File: src/rtl/uart_bus_responder_if.sv
// CPU-side 8-bit memory bus between the core and uart_bus_responder.
interface uart_bus_responder_if;
  logic       request;
  logic       write_enable;
  logic [7:0] address;
  logic [7:0] write_data;
  logic       ready;
  logic [7:0] read_data;
  logic       busy;

  // CPU core: drives the access, observes completion.
  modport master (
    output request, write_enable, address, write_data,
    input  ready, read_data, busy
  );

  // Responder: observes the access, drives completion.
  modport slave (
    input  request, write_enable, address, write_data,
    output ready, read_data, busy
  );
endinterface

File: src/rtl/uart_bus_responder.sv
// Bus responder that tunnels single CPU memory accesses over a UART 8N1
// link to an off-chip host. Writes send 'W', address, data; reads send
// 'R', address and then wait (without timeout) for the host's reply byte.
module uart_bus_responder #(
  parameter int CLOCKS_PER_BIT = 16
) (
  input  logic                 clk,
  input  logic                 rst_n,
  uart_bus_responder_if.slave  bus,
  output logic                 uart_tx_o,
  input  logic                 uart_rx_i
);

  localparam int CNT_W = (CLOCKS_PER_BIT > 2) ? $clog2(CLOCKS_PER_BIT) : 2;
  localparam logic [CNT_W-1:0] CNT_ONE  = CNT_W'(1);
  localparam logic [CNT_W-1:0] CNT_LAST = CNT_W'(CLOCKS_PER_BIT - 1);
  localparam logic [CNT_W-1:0] CNT_MID  = CNT_W'(CLOCKS_PER_BIT / 2 - 1);

  localparam logic [7:0] CMD_WRITE = 8'h57;
  localparam logic [7:0] CMD_READ  = 8'h52;

  // Transaction FSM encoding
  localparam logic [2:0] ST_IDLE         = 3'd0;
  localparam logic [2:0] ST_SEND_COMMAND = 3'd1;
  localparam logic [2:0] ST_SEND_ADDRESS = 3'd2;
  localparam logic [2:0] ST_SEND_DATA    = 3'd3;
  localparam logic [2:0] ST_WAIT_READ    = 3'd4;
  localparam logic [2:0] ST_DONE         = 3'd5;

  // Receiver encoding
  localparam logic [1:0] RX_IDLE  = 2'd0;
  localparam logic [1:0] RX_START = 2'd1;
  localparam logic [1:0] RX_DATA  = 2'd2;
  localparam logic [1:0] RX_STOP  = 2'd3;

  // Transaction / transmitter state
  logic [2:0]       state_q, state_d;
  logic             we_q, we_d;
  logic [7:0]       addr_q, addr_d;
  logic [7:0]       wdata_q, wdata_d;
  logic [7:0]       rdata_q, rdata_d;
  logic             tx_q, tx_d;
  logic [CNT_W-1:0] tx_cnt_q, tx_cnt_d;
  logic [3:0]       tx_bit_q, tx_bit_d;   // 0 start, 1..8 data, 9 stop
  logic [7:0]       tx_byte_q, tx_byte_d;
  logic             tx_bit_end;
  logic             tx_byte_end;
  logic             sending;

  // Receiver state
  logic             rx_s1_q, rx_s2_q, rx_s3_q;
  logic [1:0]       rx_state_q, rx_state_d;
  logic [CNT_W-1:0] rx_cnt_q, rx_cnt_d;
  logic [2:0]       rx_bit_q, rx_bit_d;
  logic [7:0]       rx_shift_q, rx_shift_d;
  logic             rx_valid_q, rx_valid_d;

  assign tx_bit_end  = (tx_cnt_q == CNT_LAST);
  assign tx_byte_end = tx_bit_end && (tx_bit_q == 4'd9);
  assign sending     = (state_q == ST_SEND_COMMAND) ||
                       (state_q == ST_SEND_ADDRESS) ||
                       (state_q == ST_SEND_DATA);

  // Transaction sequencing and bit-serial transmit of the current byte
  always_comb begin
    // NOTE: every variable gets a default here so no path leaves one unassigned (no latches).
    state_d   = state_q;
    we_d      = we_q;
    addr_d    = addr_q;
    wdata_d   = wdata_q;
    rdata_d   = rdata_q;
    tx_d      = tx_q;
    tx_cnt_d  = tx_cnt_q;
    tx_bit_d  = tx_bit_q;
    tx_byte_d = tx_byte_q;

    // Advance the serializer; the next line level is set one bit ahead.
    if (sending) begin
      if (tx_bit_end) begin
        tx_cnt_d = '0;
        tx_bit_d = tx_bit_q + 4'd1;
        if (tx_bit_q == 4'd8) begin
          tx_d = 1'b1;
        end else if (tx_bit_q < 4'd8) begin
          tx_d = tx_byte_q[tx_bit_q[2:0]];
        end
      end else begin
        tx_cnt_d = tx_cnt_q + CNT_ONE;
      end
    end

    // Byte loads below start a new start bit immediately, so consecutive
    // bytes leave the line with no idle gap between stop and start.
    case (state_q)
      ST_IDLE: begin
        if (bus.request) begin
          we_d      = bus.write_enable;
          addr_d    = bus.address;
          wdata_d   = bus.write_data;
          tx_byte_d = bus.write_enable ? CMD_WRITE : CMD_READ;
          tx_d      = 1'b0;
          tx_cnt_d  = '0;
          tx_bit_d  = '0;
          state_d   = ST_SEND_COMMAND;
        end
      end
      ST_SEND_COMMAND: begin
        if (tx_byte_end) begin
          tx_byte_d = addr_q;
          tx_d      = 1'b0;
          tx_cnt_d  = '0;
          tx_bit_d  = '0;
          state_d   = ST_SEND_ADDRESS;
        end
      end
      ST_SEND_ADDRESS: begin
        if (tx_byte_end) begin
          if (we_q) begin
            tx_byte_d = wdata_q;
            tx_d      = 1'b0;
            tx_cnt_d  = '0;
            tx_bit_d  = '0;
            state_d   = ST_SEND_DATA;
          end else begin
            state_d = ST_WAIT_READ;
          end
        end
      end
      ST_SEND_DATA: begin
        if (tx_byte_end) begin
          state_d = ST_DONE;
        end
      end
      ST_WAIT_READ: begin
        if (rx_valid_q) begin
          rdata_d = rx_shift_q;
          state_d = ST_DONE;
        end
      end
      ST_DONE: begin
        state_d = ST_IDLE;
      end
      default: begin
        state_d = ST_IDLE;
      end
    endcase
  end

  // Transaction / transmitter registers; the line idles high from reset
  always_ff @(posedge clk or negedge rst_n) begin
    if (!rst_n) begin
      state_q   <= ST_IDLE;
      we_q      <= 1'b0;
      addr_q    <= '0;
      wdata_q   <= '0;
      rdata_q   <= '0;
      tx_q      <= 1'b1;
      tx_cnt_q  <= '0;
      tx_bit_q  <= '0;
      tx_byte_q <= '0;
    end else begin
      // NOTE: non-blocking assignments so every register samples pre-edge values.
      state_q   <= state_d;
      we_q      <= we_d;
      addr_q    <= addr_d;
      wdata_q   <= wdata_d;
      rdata_q   <= rdata_d;
      tx_q      <= tx_d;
      tx_cnt_q  <= tx_cnt_d;
      tx_bit_q  <= tx_bit_d;
      tx_byte_q <= tx_byte_d;
    end
  end

  // Two-flop synchronizer for the asynchronous host line, plus one delay
  // stage of the synchronized level for falling-edge detection
  always_ff @(posedge clk or negedge rst_n) begin
    if (!rst_n) begin
      rx_s1_q <= 1'b1;
      rx_s2_q <= 1'b1;
      rx_s3_q <= 1'b1;
    end else begin
      rx_s1_q <= uart_rx_i;
      rx_s2_q <= rx_s1_q;
      rx_s3_q <= rx_s2_q;
    end
  end

  // Free-running receiver: start re-check at mid-bit, centre sampling,
  // delivery only for a good stop bit sampled while a read is waiting
  always_comb begin
    rx_state_d = rx_state_q;
    rx_cnt_d   = rx_cnt_q;
    rx_bit_d   = rx_bit_q;
    rx_shift_d = rx_shift_q;
    rx_valid_d = 1'b0;

    case (rx_state_q)
      RX_IDLE: begin
        if (rx_s3_q && !rx_s2_q) begin
          rx_cnt_d   = '0;
          rx_state_d = RX_START;
        end
      end
      RX_START: begin
        if (rx_cnt_q == CNT_MID) begin
          rx_cnt_d   = '0;
          rx_bit_d   = '0;
          rx_state_d = rx_s2_q ? RX_IDLE : RX_DATA;
        end else begin
          rx_cnt_d = rx_cnt_q + CNT_ONE;
        end
      end
      RX_DATA: begin
        if (rx_cnt_q == CNT_LAST) begin
          rx_cnt_d   = '0;
          rx_shift_d = {rx_s2_q, rx_shift_q[7:1]};
          if (rx_bit_q == 3'd7) begin
            rx_state_d = RX_STOP;
          end else begin
            rx_bit_d = rx_bit_q + 3'd1;
          end
        end else begin
          rx_cnt_d = rx_cnt_q + CNT_ONE;
        end
      end
      RX_STOP: begin
        if (rx_cnt_q == CNT_LAST) begin
          rx_valid_d = rx_s2_q && (state_q == ST_WAIT_READ);
          rx_state_d = RX_IDLE;
        end else begin
          rx_cnt_d = rx_cnt_q + CNT_ONE;
        end
      end
      default: begin
        rx_state_d = RX_IDLE;
      end
    endcase
  end

  // Receiver registers
  always_ff @(posedge clk or negedge rst_n) begin
    if (!rst_n) begin
      rx_state_q <= RX_IDLE;
      rx_cnt_q   <= '0;
      rx_bit_q   <= '0;
      rx_shift_q <= '0;
      rx_valid_q <= 1'b0;
    end else begin
      rx_state_q <= rx_state_d;
      rx_cnt_q   <= rx_cnt_d;
      rx_bit_q   <= rx_bit_d;
      rx_shift_q <= rx_shift_d;
      rx_valid_q <= rx_valid_d;
    end
  end

  assign bus.ready     = (state_q == ST_DONE);
  assign bus.busy      = (state_q != ST_IDLE);
  assign bus.read_data = rdata_q;
  assign uart_tx_o     = tx_q;

endmodule

File: src/flat_wrapper.sv
// flat-port wrapper written by rule: the top's interface ports become plain ports
module uart_bus_responder_flat 
#(
  parameter int CLOCKS_PER_BIT = 16
)
  (clk, rst_n, uart_tx_o, uart_rx_i, bus_request, bus_write_enable, bus_address, bus_write_data, bus_ready, bus_read_data, bus_busy);
  uart_bus_responder_if bus_i ();
  input  logic clk;
  input  logic rst_n;
  output logic uart_tx_o;
  input  logic uart_rx_i;
  input wire logic [$bits(bus_i.request)-1:0] bus_request;
  input wire logic [$bits(bus_i.write_enable)-1:0] bus_write_enable;
  input wire logic [$bits(bus_i.address)-1:0] bus_address;
  input wire logic [$bits(bus_i.write_data)-1:0] bus_write_data;
  output wire logic [$bits(bus_i.ready)-1:0] bus_ready;
  output wire logic [$bits(bus_i.read_data)-1:0] bus_read_data;
  output wire logic [$bits(bus_i.busy)-1:0] bus_busy;
  assign bus_i.request = bus_request;
  assign bus_i.write_enable = bus_write_enable;
  assign bus_i.address = bus_address;
  assign bus_i.write_data = bus_write_data;
  assign bus_ready = bus_i.ready;
  assign bus_read_data = bus_i.read_data;
  assign bus_busy = bus_i.busy;
  uart_bus_responder #(.CLOCKS_PER_BIT(CLOCKS_PER_BIT)) u_core (.clk(clk), .rst_n(rst_n), .bus(bus_i), .uart_tx_o(uart_tx_o), .uart_rx_i(uart_rx_i));
endmodule
File: config.mk
export PLATFORM = asap7
export DESIGN_NAME = uart_bus_responder_flat
export DESIGN_NICKNAME = d
export VERILOG_FILES = /design/src/rtl/uart_bus_responder_if.sv /design/src/rtl/uart_bus_responder.sv /design/src/flat_wrapper.sv
export SDC_FILE = /design/constraint.sdc
export NUM_CORES = 1
export LEC_CHECK = 0
export BUFFER_PORTS_ARGS = -buffer_cell BUFx3_ASAP7_75t_R
export CAP_MARGIN = 20
export CORE_AREA = 1.2 1.2 10.1 10.3
export CORNER = WC
export DETAILED_ROUTE_END_ITERATION = 12
export DIE_AREA = 0 0 11.3 11.5
export PLACE_DENSITY = 0.95
export SYNTH_ARGS = -nofsm -noshare
export SYNTH_HDL_FRONTEND = slang
export SYNTH_SLANG_ARGS = --single-unit
File: constraint.sdc
# times in ps, capacitances in fF
create_clock -name clk -period 893 [get_ports clk]
set_input_delay 133.95 -clock clk [delete_from_list [all_inputs] [get_ports clk]]
set_output_delay 133.95 -clock clk [all_outputs]
set_load 10 [all_outputs]
==> results of run 1 <==
## critical path, stage by stage, from the launching register on
cell and delay, ps:
DFFASRHQNx1 155, OR5x1 91, OR4x1 73, AO221x1 81, BUFx2 80, NAND2x1 31
OA21x2 35
## cell usage after synthesis
| master | n |
|---|---|
| AND2x4 | 1 |
| AO221x1 | 4 |
| BUFx2 | 13 |
| BUFx4f | 1 |
| BUFx6f | 2 |
| AND2x2 | 14 |
| OAI21x1 | 8 |
| BUFx12f | 1 |
| DFFASRHQNx1 | 66 |
| AND3x1 | 13 |
| AO21x1 | 26 |
| XOR2x2 | 2 |
| AO32x1 | 3 |
| INVx2 | 1 |
| TIEHIx1 | 1 |
| NAND2x1 | 32 |
| NOR2x1 | 23 |
| INVx1 | 44 |
| OAI22x1 | 3 |
| OA211x2 | 5 |
| AO33x2 | 1 |
| OR5x1 | 2 |
| AND4x1 | 2 |
| BUFx3 | 1 |
| OA21x2 | 28 |
| AO21x2 | 1 |
| NOR3x1 | 1 |
| OR2x2 | 9 |
| AOI21x1 | 2 |
| OR4x1 | 4 |
| AOI211x1 | 2 |
| AO22x1 | 1 |
| XNOR2x2 | 1 |
| AOI22x1 | 2 |
| OR3x1 | 19 |
## flip-flops by register name (all words and copies together) (netlist names)
register              flops
u_core.we_q               1
u_core.rx_s1_q            1
u_core.state_q            3
u_core.wdata_q            8
u_core.tx_byte_q          8
u_core.rx_s2_q            1
u_core.tx_cnt_q           4
u_core.tx_bit_q           4
u_core.rx_shift_q         8
u_core.rx_valid_q         1
u_core.rx_bit_q           3
u_core.uart_tx_o          1
u_core.rx_state_q         2
u_core.rx_s3_q            1
u_core.addr_q             8
u_core.rx_cnt_q           4
u_core.bus.read_data      8
## routing by layer
layer	vias to the layer above	share of wire (%)	GRT usage [%]
M4	25	9.3	2.64
M2	1752	36	17.9
M3	167	51	15.2
M5	0	3.6	2.86
M6	0	0	0
M1	1239	-	-
M7	-	0	0
## stage by stage
stage	std cells	instance area, um^2	setup WS (ps)	hold WS (ps)	util, %
after floorplan	404	52.1	452	67.2	-
after global placement	485	55.2	341	67.8	70.0
after detailed placement	485	55.2	327	69.9	70.0
after CTS	501	56.5	319	21.7	71.6
after global routing	501	56.5	299	13.8	71.6
final	501	56.5	316	24.6	71.6
## layout make-up
cell class                 instances  area share [%]
sequential                        66            44.3
multi-input combinational        209            36.3
tie                               66            5.11
timing repair buffer              33            5.06
inverter                          45            3.51
tap                               66            3.41
clock buffer                       9            1.16
clock inverter                     7            1.16
## kinds of logic (layout without fill, tap and decap cells)
logic type | count (synthesis) | in the layout | synth area share, %
xor gates and xnor gates | 3 | 3 | 0.976
other | 1 | 66 | 0.0888
AOI/OAI and AO/OA | 86 | 86 | 18.8
buffers and inverters | 63 | 94 | 7.49
and+or+nand+nor | 120 | 120 | 21.9
DFF | 66 | 66 | 50.8
## power by group
group | internal (mW) | switching [mW] | leakage (nW)
Sequential | 0.0931 | 0.0274 | 144
Clock | 0.0116 | 0.0273 | 19.4
Combinational | 0.0646 | 0.0554 | 371
## worst min-delay path by stage
stage | from | end | slack, ps
2_1_floorplan | u_core.rx_s1_q$_DFF_PN1_ | u_core.rx_s2_q$_DFF_PN1_ | 67
4_1_cts | uart_rx_i | u_core.rx_s1_q$_DFF_PN1_ | 22
3_3_place_gp | u_core.rx_s1_q$_DFF_PN1_ | u_core.rx_s2_q$_DFF_PN1_ | 68
5_1_grt | uart_rx_i | u_core.rx_s1_q$_DFF_PN1_ | 14
6_report | uart_rx_i | u_core.rx_s1_q$_DFF_PN1_ | 25
3_5_place_dp | u_core.rx_s1_q$_DFF_PN1_ | u_core.rx_s2_q$_DFF_PN1_ | 70
==> out/qor.csv, run 1 <==
metric,value,unit
die_area,130,um^2
r2r_cells,6,
status,"finished, final reports clean",
clk_latency,99,ps
critPathCapture,u_core.tx_byte_q[5]$_DFFE_PN0P_,
yosysSeqAreaShare,50.8,%
ctsHoldBuffers,0,
netlist.area_leader.share,50.8,%
post_cts_resized,0,
gp_congestion,0.574,
power.density,4950,nW/um^2
ant_nets,0,
grt_max_degree,43,
finalMaxSlewViolations,0,
post_drt_via_cell_ratio,6.35,
cts_tree,built,
synth_seq_cells,66,
nets,451,
die_w,11.3,um
register_area,25.0,um^2
cp-start-kind,register,
power,0.280,mW
port-buffer-count,31,
dr_wl_m3,397,um
grt.overflow.total,0,
worstReg2RegEnd,u_core.tx_byte_q[5]$_DFFE_PN0P_,
leakagePower,534,nW
grt_pass1_wl,1350,um
io_pins,32,
r2r-start,u_core.tx_bit_q[0]$_DFF_PN0_,
num_antenna_cells,0,
syn_avg_cell_area,0.145,um^2
crit_type,register to register,
cts_made_buffers,9,
yosysTopAreaCell,DFFASRHQNx1,
fillers,371,
coreArea,78.9,um^2
wirelength,781,um
yosys_warnings,1,
die_h,11.5,um
ys_types,35,
hold_violations,0,
drc_errors,0,
grt_pass1_vias,3057,
dr_wl_m4,73,um
cts_buffer_depth,2,
clk_pin_slew,56,ps
slew_headroom,33.5,%
drive_gt1_share,25.7,%
rsz0062_at_grt,no,
drtIter0Drc,122,
synth.area.top_cells,"DFFASRHQNx1 (51%), OA21x2 (5.8%), NAND2x1 (5.7%)",
rrSetupSlack,316,ps
synthCells,339,
clock-sinks,66,
final_cell_mix,"DFFASRHQNx1 (66), TIEHIx1 (66), INVx1 (44)",
fin_crit_sh,64.6,%
root_buffer,BUFx2,
cp-end-kind,register,
drv_cap,0,
clock-skew-final,10.6,ps
rows,33,
cts_setup_buffers,0,
critPathMaxFanout,17,
area_growth,14.7,%
startpoint,u_core.tx_bit_q[0]$_DFF_PN0_,
tns,0,ps
dp_hpwl,582,um
track_usage,7.82,%
worstPathArrival,647,ps
multiInputGateArea,20.5,um^2
drt-pass1-iter-count,4,
start_util,62.5,%
finalCriticalPeriod,577,ps
drt-m2-wl,281,um
syn_area,49.3,um^2
hold_depth,1,
num_vias,3183,
worstMarginPinSlew,213,ps
required,963,ps
htree_num_levels,3,
vdd_drop_max,1.37,mV
max_freq,1730,MHz
setup_viol,0,
holdCritPathClass,primary input to register,
wl_per_cell,1.56,um
No activity file was read; power rests on OpenSTA's default activity.
==> run 2: changes to the inputs <==
Settings changed: CORE_AREA 1.2 1.2 10.1 10.3 to 1.2 1.2 10.4 10.6, DIE_AREA 0 0 11.3 11.5 to 0 0 11.6 11.8, PLACE_DENSITY 0.95 to 0.9.
Clock period 893 ps to 570 ps, I/O delays scaled along.
==> out/qor.csv, run 2 (synthesized netlist as in run 1, its figures left out) <==
metric,value,unit,change
post_drt_via_cell_ratio,6.31,,was 6.35
drive_gt1_share,27.1,%,was 25.7%
drv_cap,0,,unchanged
layout.cells.non_filler,511,,was 501
grt_pass1_wl,1340,um,was 1350 um
drt-m2-wl,282,um,was 281 um
critPathMaxFanout,8,,was 17
die_w,11.6,um,was 11.3 um
worstReg2RegEnd,u_core.tx_byte_q[7]$_DFFE_PN0P_,,was u_core.tx_byte_q[5]$_DFFE_PN0P_
port-buffer-count,31,,unchanged
drt-pass1-iter-count,3,,was 4
wirelength,791,um,was 781 um
p_switching,0.169,mW,was 0.110 mW
max_freq,2000,MHz,
grt_pass1_vias,3084,,was 3057
p_clk_share,14.7,%,was 13.9%
clock-skew-final,8.97,ps,was 10.6 ps
pwr-share-comb,44.0,%,was 43.0%
worstPathArrival,414,ps,was 647 ps
critPathCapture,bus_busy,,was u_core.tx_byte_q[5]$_DFFE_PN0P_
num_antenna_cells,0,,unchanged
die_h,11.8,um,was 11.5 um
slew_headroom,33.9,%,was 33.5%
tns,0,ps,unchanged
hold_depth,2,,was 1
htree_num_levels,3,,unchanged
worstPathCellList,BUFx2 > AND3x1 > INVx1 > BUFx3,,was OR5x1 > OR4x1 > AO221x1 > BUFx2 > NAND2x1 > OA21x2
dp_hpwl,591,um,was 582 um
power.density,7810,nW/um^2,was 4950 nW/um^2
fillers,426,,was 371
clk_latency,96,ps,was 99 ps
io_pins,32,,unchanged
startpoint,u_core.state_q[0]$_DFFE_PN0P_,,was u_core.tx_bit_q[0]$_DFF_PN0_
leakagePower,545,nW,was 534 nW
power,0.447,mW,was 0.280 mW
finalCriticalPeriod,499,ps,
fin_crit_sh,87.6,%,
cts_buffer_depth,2,,unchanged
dr_wl_m3,394,um,was 397 um
crit_type,register to output port,,was register to register
required,485,ps,was 963 ps
start_util,58.8,%,was 62.5%
drc_errors,0,,unchanged
power.internal,0.277,mW,was 0.169 mW
seqPwrFrac,41.4,%,was 43.1%
cts_setup_buffers,0,,unchanged
dr_wl_m4,82,um,was 73 um
rows,34,,was 33
r2r_cells,6,,unchanged
coreArea,83.8,um^2,was 78.9 um^2
setup_viol,0,,unchanged
drtIter0Drc,86,,was 122
finalMaxSlewViolations,0,,unchanged
netSwitchingFraction,37.9,%,was 39.3%
track_usage,7.44,%,was 7.82%
clock-sinks,66,,unchanged
top_layer,M5,,unchanged
cp-start-kind,register,,unchanged
final_cell_mix,"DFFASRHQNx1 (66), TIEHIx1 (66), INVx1 (44)",,unchanged
num_vias,3226,,was 3183
grt_max_degree,35,,was 43
max_stage_delay,124,ps,was 155 ps
nets,459,,was 451
clk_pin_slew,47,ps,was 56 ps
root_buffer,BUFx2,,unchanged
vdd_drop_max,2.13,mV,was 1.37 mV
cp_slowest_cell,DFFASRHQNx1,,unchanged
wl_per_cell,1.55,um,was 1.56 um
cts_tree,built,,unchanged
r2r-start,u_core.tx_cnt_q[1]$_DFF_PN0_,,was u_core.tx_bit_q[0]$_DFF_PN0_
area_growth,16.2,%,was 14.7%
post_cts_resized,0,,unchanged
status,"finished, final reports clean",,unchanged
gp_congestion,0.563,,was 0.574
rsz0062_at_grt,no,,unchanged
hold_violations,0,,unchanged
holdCritPathClass,primary input to register,,unchanged
cp-end-kind,output port,,was register
die_area,137,um^2,was 130 um^2
ant_nets,0,,unchanged
grt.overflow.total,0,,unchanged
worstMarginPinSlew,211,ps,was 213 ps
dpl.cell_count,493,,was 485
cts_made_buffers,9,,unchanged
rrSetupSlack,83,ps,was 316 ps
-- run 2: how the worst min path moves through the flow --
stage / endpoint / from
finish: u_core.rx_s1_q$_DFF_PN1_ / uart_rx_i
global route: u_core.wdata_q[4]$_DFFE_PN0P_ / bus_write_data[4]
CTS: u_core.bus.read_data[0]$_DFFE_PN0P_ / rst_n
detailed placement: u_core.rx_s2_q$_DFF_PN1_ / u_core.rx_s1_q$_DFF_PN1_
global placement: u_core.rx_s2_q$_DFF_PN1_ / u_core.rx_s1_q$_DFF_PN1_
floorplan: u_core.rx_s1_q$_DFF_PN1_ / rst_n
-- run 2: area by class of cell --
class | instances | area, um^2 | share of cell area, %
Clock buffer | 13 | 1.18 | 2.06
Clock inverter | 3 | 0.262 | 0.458
Inverter | 45 | 1.98 | 3.46
Multi-Input combinational cell | 209 | 20.5 | 35.8
Sequential cell | 66 | 25.0 | 43.7
Tap cell | 68 | 1.98 | 3.46
Tie cell | 66 | 2.89 | 5.04
Timing Repair Buffer | 41 | 3.44 | 6.01
-- run 2: through the flow --
stage | worst slack, ps | area, um^2 | hold WS (ps) | utilization (%)
global route | 50.9 | 57.3 | 0.258 | 68.4
global placement | 106 | 55.7 | 67.5 | 66.5
floorplan | 129 | 52.1 | 42.7 | -
detailed placement | 95.1 | 55.7 | 68.2 | 66.5
finish | 70.8 | 57.3 | 7.52 | 68.4
CTS | 70.2 | 57.2 | 2.69 | 68.3
-- run 2: worst max-delay path, delay by kind of cell (launching register included) --
| kind | cells | cell delay (ps) |
|---|---|---|
| flops | 1 | 124 |
| buf+inv | 3 | 130 |
| simple gates | 1 | 64 |
-- run 2: power by group through the flow --
stage / sequential [mW] / clock [mW] / combinational (mW)
after CTS: 0.185 / 0.0663 / 0.196
after global routing: 0.188 / 0.0698 / 0.207
final: 0.185 / 0.0656 / 0.197
after global placement: 0.186 / 0 / 0.191
after detailed placement: 0.187 / 0 / 0.195
after floorplan: 0.178 / 0 / 0.191
-- run 2: repair_timing --
item / 4_1_cts / 5_1_grt
endpoints found under the setup margin: 0 / 0
hold buffers: 1 / 1
endpoints found under the hold margin: 1 / 9
-- run 2: layer usage --
layer / vias to the layer above / global-route usage (%)
M7: - / 0
M6: 0 / 0
M5: 0 / 2.86
M4: 24 / 1.97
M3: 191 / 15.3
M2: 1756 / 16.3
M1: 1255 / -
==> run 3: changes to the inputs <==
Settings changed: CORE_AREA 1.2 1.2 10.4 10.6 to 1.2 1.2 10.1 10.3, DIE_AREA 0 0 11.6 11.8 to 0 0 11.3 11.5, PLACE_DENSITY 0.9 to 0.95.
Clock period 570 ps to 625 ps, I/O delays scaled along.
==> out/qor.csv, run 3 (synthesized netlist as in run 1, its figures left out) <==
metric,value,unit,change
dpl.cell_count,489,,was 493
io_pins,32,,unchanged
post_cts_resized,0,,unchanged
holdCritPathClass,primary input to register,,unchanged
clk_pin_slew,52,ps,was 47 ps
clock-skew-final,10.6,ps,was 8.97 ps
coreArea,78.9,um^2,was 83.8 um^2
rsz0062_at_grt,no,,unchanged
drtIter0Drc,167,,was 86
cts_made_buffers,9,,unchanged
dr_wl_m3,374,um,was 394 um
htree_num_levels,3,,unchanged
gp_congestion,0.549,,was 0.563
die_h,11.5,um,was 11.8 um
rrSetupSlack,89,ps,was 83 ps
num_vias,3234,,was 3226
hold_violations,0,,unchanged
drive_gt1_share,26.6,%,was 27.1%
final_area,57.2,um^2,was 57.3 um^2
finalCoreUtilization,72.5,%,was 68.4%
power.density,7200,nW/um^2,was 7810 nW/um^2
nets,456,,was 459
ant_nets,0,,unchanged
grt_max_degree,51,,was 35
worstPathArrival,599,ps,was 414 ps
start_util,62.5,%,was 58.8%
fillers,378,,was 426
finalMaxSlewViolations,0,,unchanged
crit_type,register to register,,was register to output port
leakagePower,549,nW,was 545 nW
cp-end-kind,register,,was output port
max_freq,1870,MHz,
post_drt_via_cell_ratio,6.39,,was 6.31
drc_errors,0,,unchanged
wl_per_cell,1.49,um,was 1.55 um
worstMarginPinSlew,260,ps,was 211 ps
vdd_drop_max,1.96,mV,was 2.13 mV
wirelength,752,um,was 791 um
grt_pass1_vias,2993,,was 3084
fin_hold_ws,15.7,ps,was 7.52 ps
cp-start-kind,register,,unchanged
clock-sinks,66,,unchanged
critPathMaxFanout,22,,was 8
drv_cap,0,,unchanged
required,688,ps,was 485 ps
finalCriticalPeriod,536,ps,
layout.cells.non_filler,506,,was 511
drt-m2-wl,278,um,was 282 um
dr_wl_m4,74,um,was 82 um
dp_hpwl,550,um,was 591 um
clk_latency,96,ps,about the same
die_area,130,um^2,was 137 um^2
drt-pass1-iter-count,3,,unchanged
track_usage,7.28,%,was 7.44%
dpl-instance-area,55.5,um^2,was 55.7 um^2
setup_viol,0,,unchanged
tns,0,ps,unchanged
final_cell_mix,"DFFASRHQNx1 (66), TIEHIx1 (66), INVx1 (44)",,unchanged
area_growth,16.1,%,was 16.2%
num_antenna_cells,0,,unchanged
die_w,11.3,um,was 11.6 um
rows,33,,was 34
fin_crit_sh,85.8,%,
slew_headroom,18.7,%,was 33.9%
root_buffer,BUFx2,,unchanged
cts_buffer_depth,2,,unchanged
grt.overflow.total,0,,unchanged
cts_tree,built,,unchanged
status,"finished, final reports clean",,unchanged
grt_pass1_wl,1280,um,was 1340 um
port-buffer-count,31,,unchanged
[run 3: cell count changes in the layout (fill, tap and decap cells not counted)]
cell and delta:
INVx3 -1, BUFx2 -6, BUFx10 +2, BUFx3 +1, BUFx8 -1, INVx4 +2
[run 3: worst max-delay path: stages (launching register included)]
cell and delay [ps]:
DFFASRHQNx1 127, BUFx2 69, OR3x1 34, AO221x1 142
BUFx2 80, OAI21x1 24, AOI21x1 23
[run 3: metrics by stage]
step	total power, mW	worst slack (ps)
global placement	0.342	114
CTS	0.411	95.3
floorplan	0.337	184
global route	0.426	73.7
detailed placement	0.346	101
finish	0.412	89.0
[run 3: routing by layer]
metal / track usage, % / part of all wire [%] / up-vias
M7: 0 / 0 / -
M6: 0 / 0 / 0
M5: 2.61 / 3.2 / 0
M1: - / - / 1249
M4: 2.01 / 9.8 / 23
M2: 17.4 / 37 / 1777
M3: 14.0 / 50 / 185
[run 3: where the power goes]
part	switching [mW]	total [mW]	internal (mW)
clock network	0.0365	0.0664	0.0299
registers	0.0336	0.167	0.133
logic	0.0843	0.179	0.0941
total	0.154	0.412	0.257
[run 3: cell type report]
class	count	area (um^2)	area share [%]
Multi-Input combinational cell	209	20.5	35.9
Tie cell	66	2.89	5.05
Inverter	45	1.98	3.47
Sequential cell	66	25.0	43.7
Timing Repair Buffer	38	3.24	5.66
Clock inverter	4	0.365	0.637
Clock buffer	12	1.27	2.22
Tap cell	66	1.92	3.36
[run 3: worst paths after layout]
| path | startpoint | endpoint | cells after the start |
|---|---|---|---|
| max | u_core.state_q[1]$_DFFE_PN0P_ | u_core.tx_bit_q[3]$_DFF_PN0_ | 6 |
| min | uart_rx_i | u_core.rx_s1_q$_DFF_PN1_ | 2 |
| max reg2reg | u_core.state_q[1]$_DFFE_PN0P_ | u_core.tx_bit_q[3]$_DFF_PN0_ | 6 |
| min reg2reg | u_core.rx_s1_q$_DFF_PN1_ | u_core.rx_s2_q$_DFF_PN1_ | 1 |
| max in group asynchronous | rst_n | u_core.we_q$_DFFE_PN0P_ | 2 |
| min in group asynchronous | rst_n | u_core.tx_bit_q[0]$_DFF_PN0_ | 1 |
[run 3: what timing repair did]
action                    in CTS  in global routing
hold buffers                   1                  0
hold endpoints to repair       1                  0
setup buffers                  0                  0
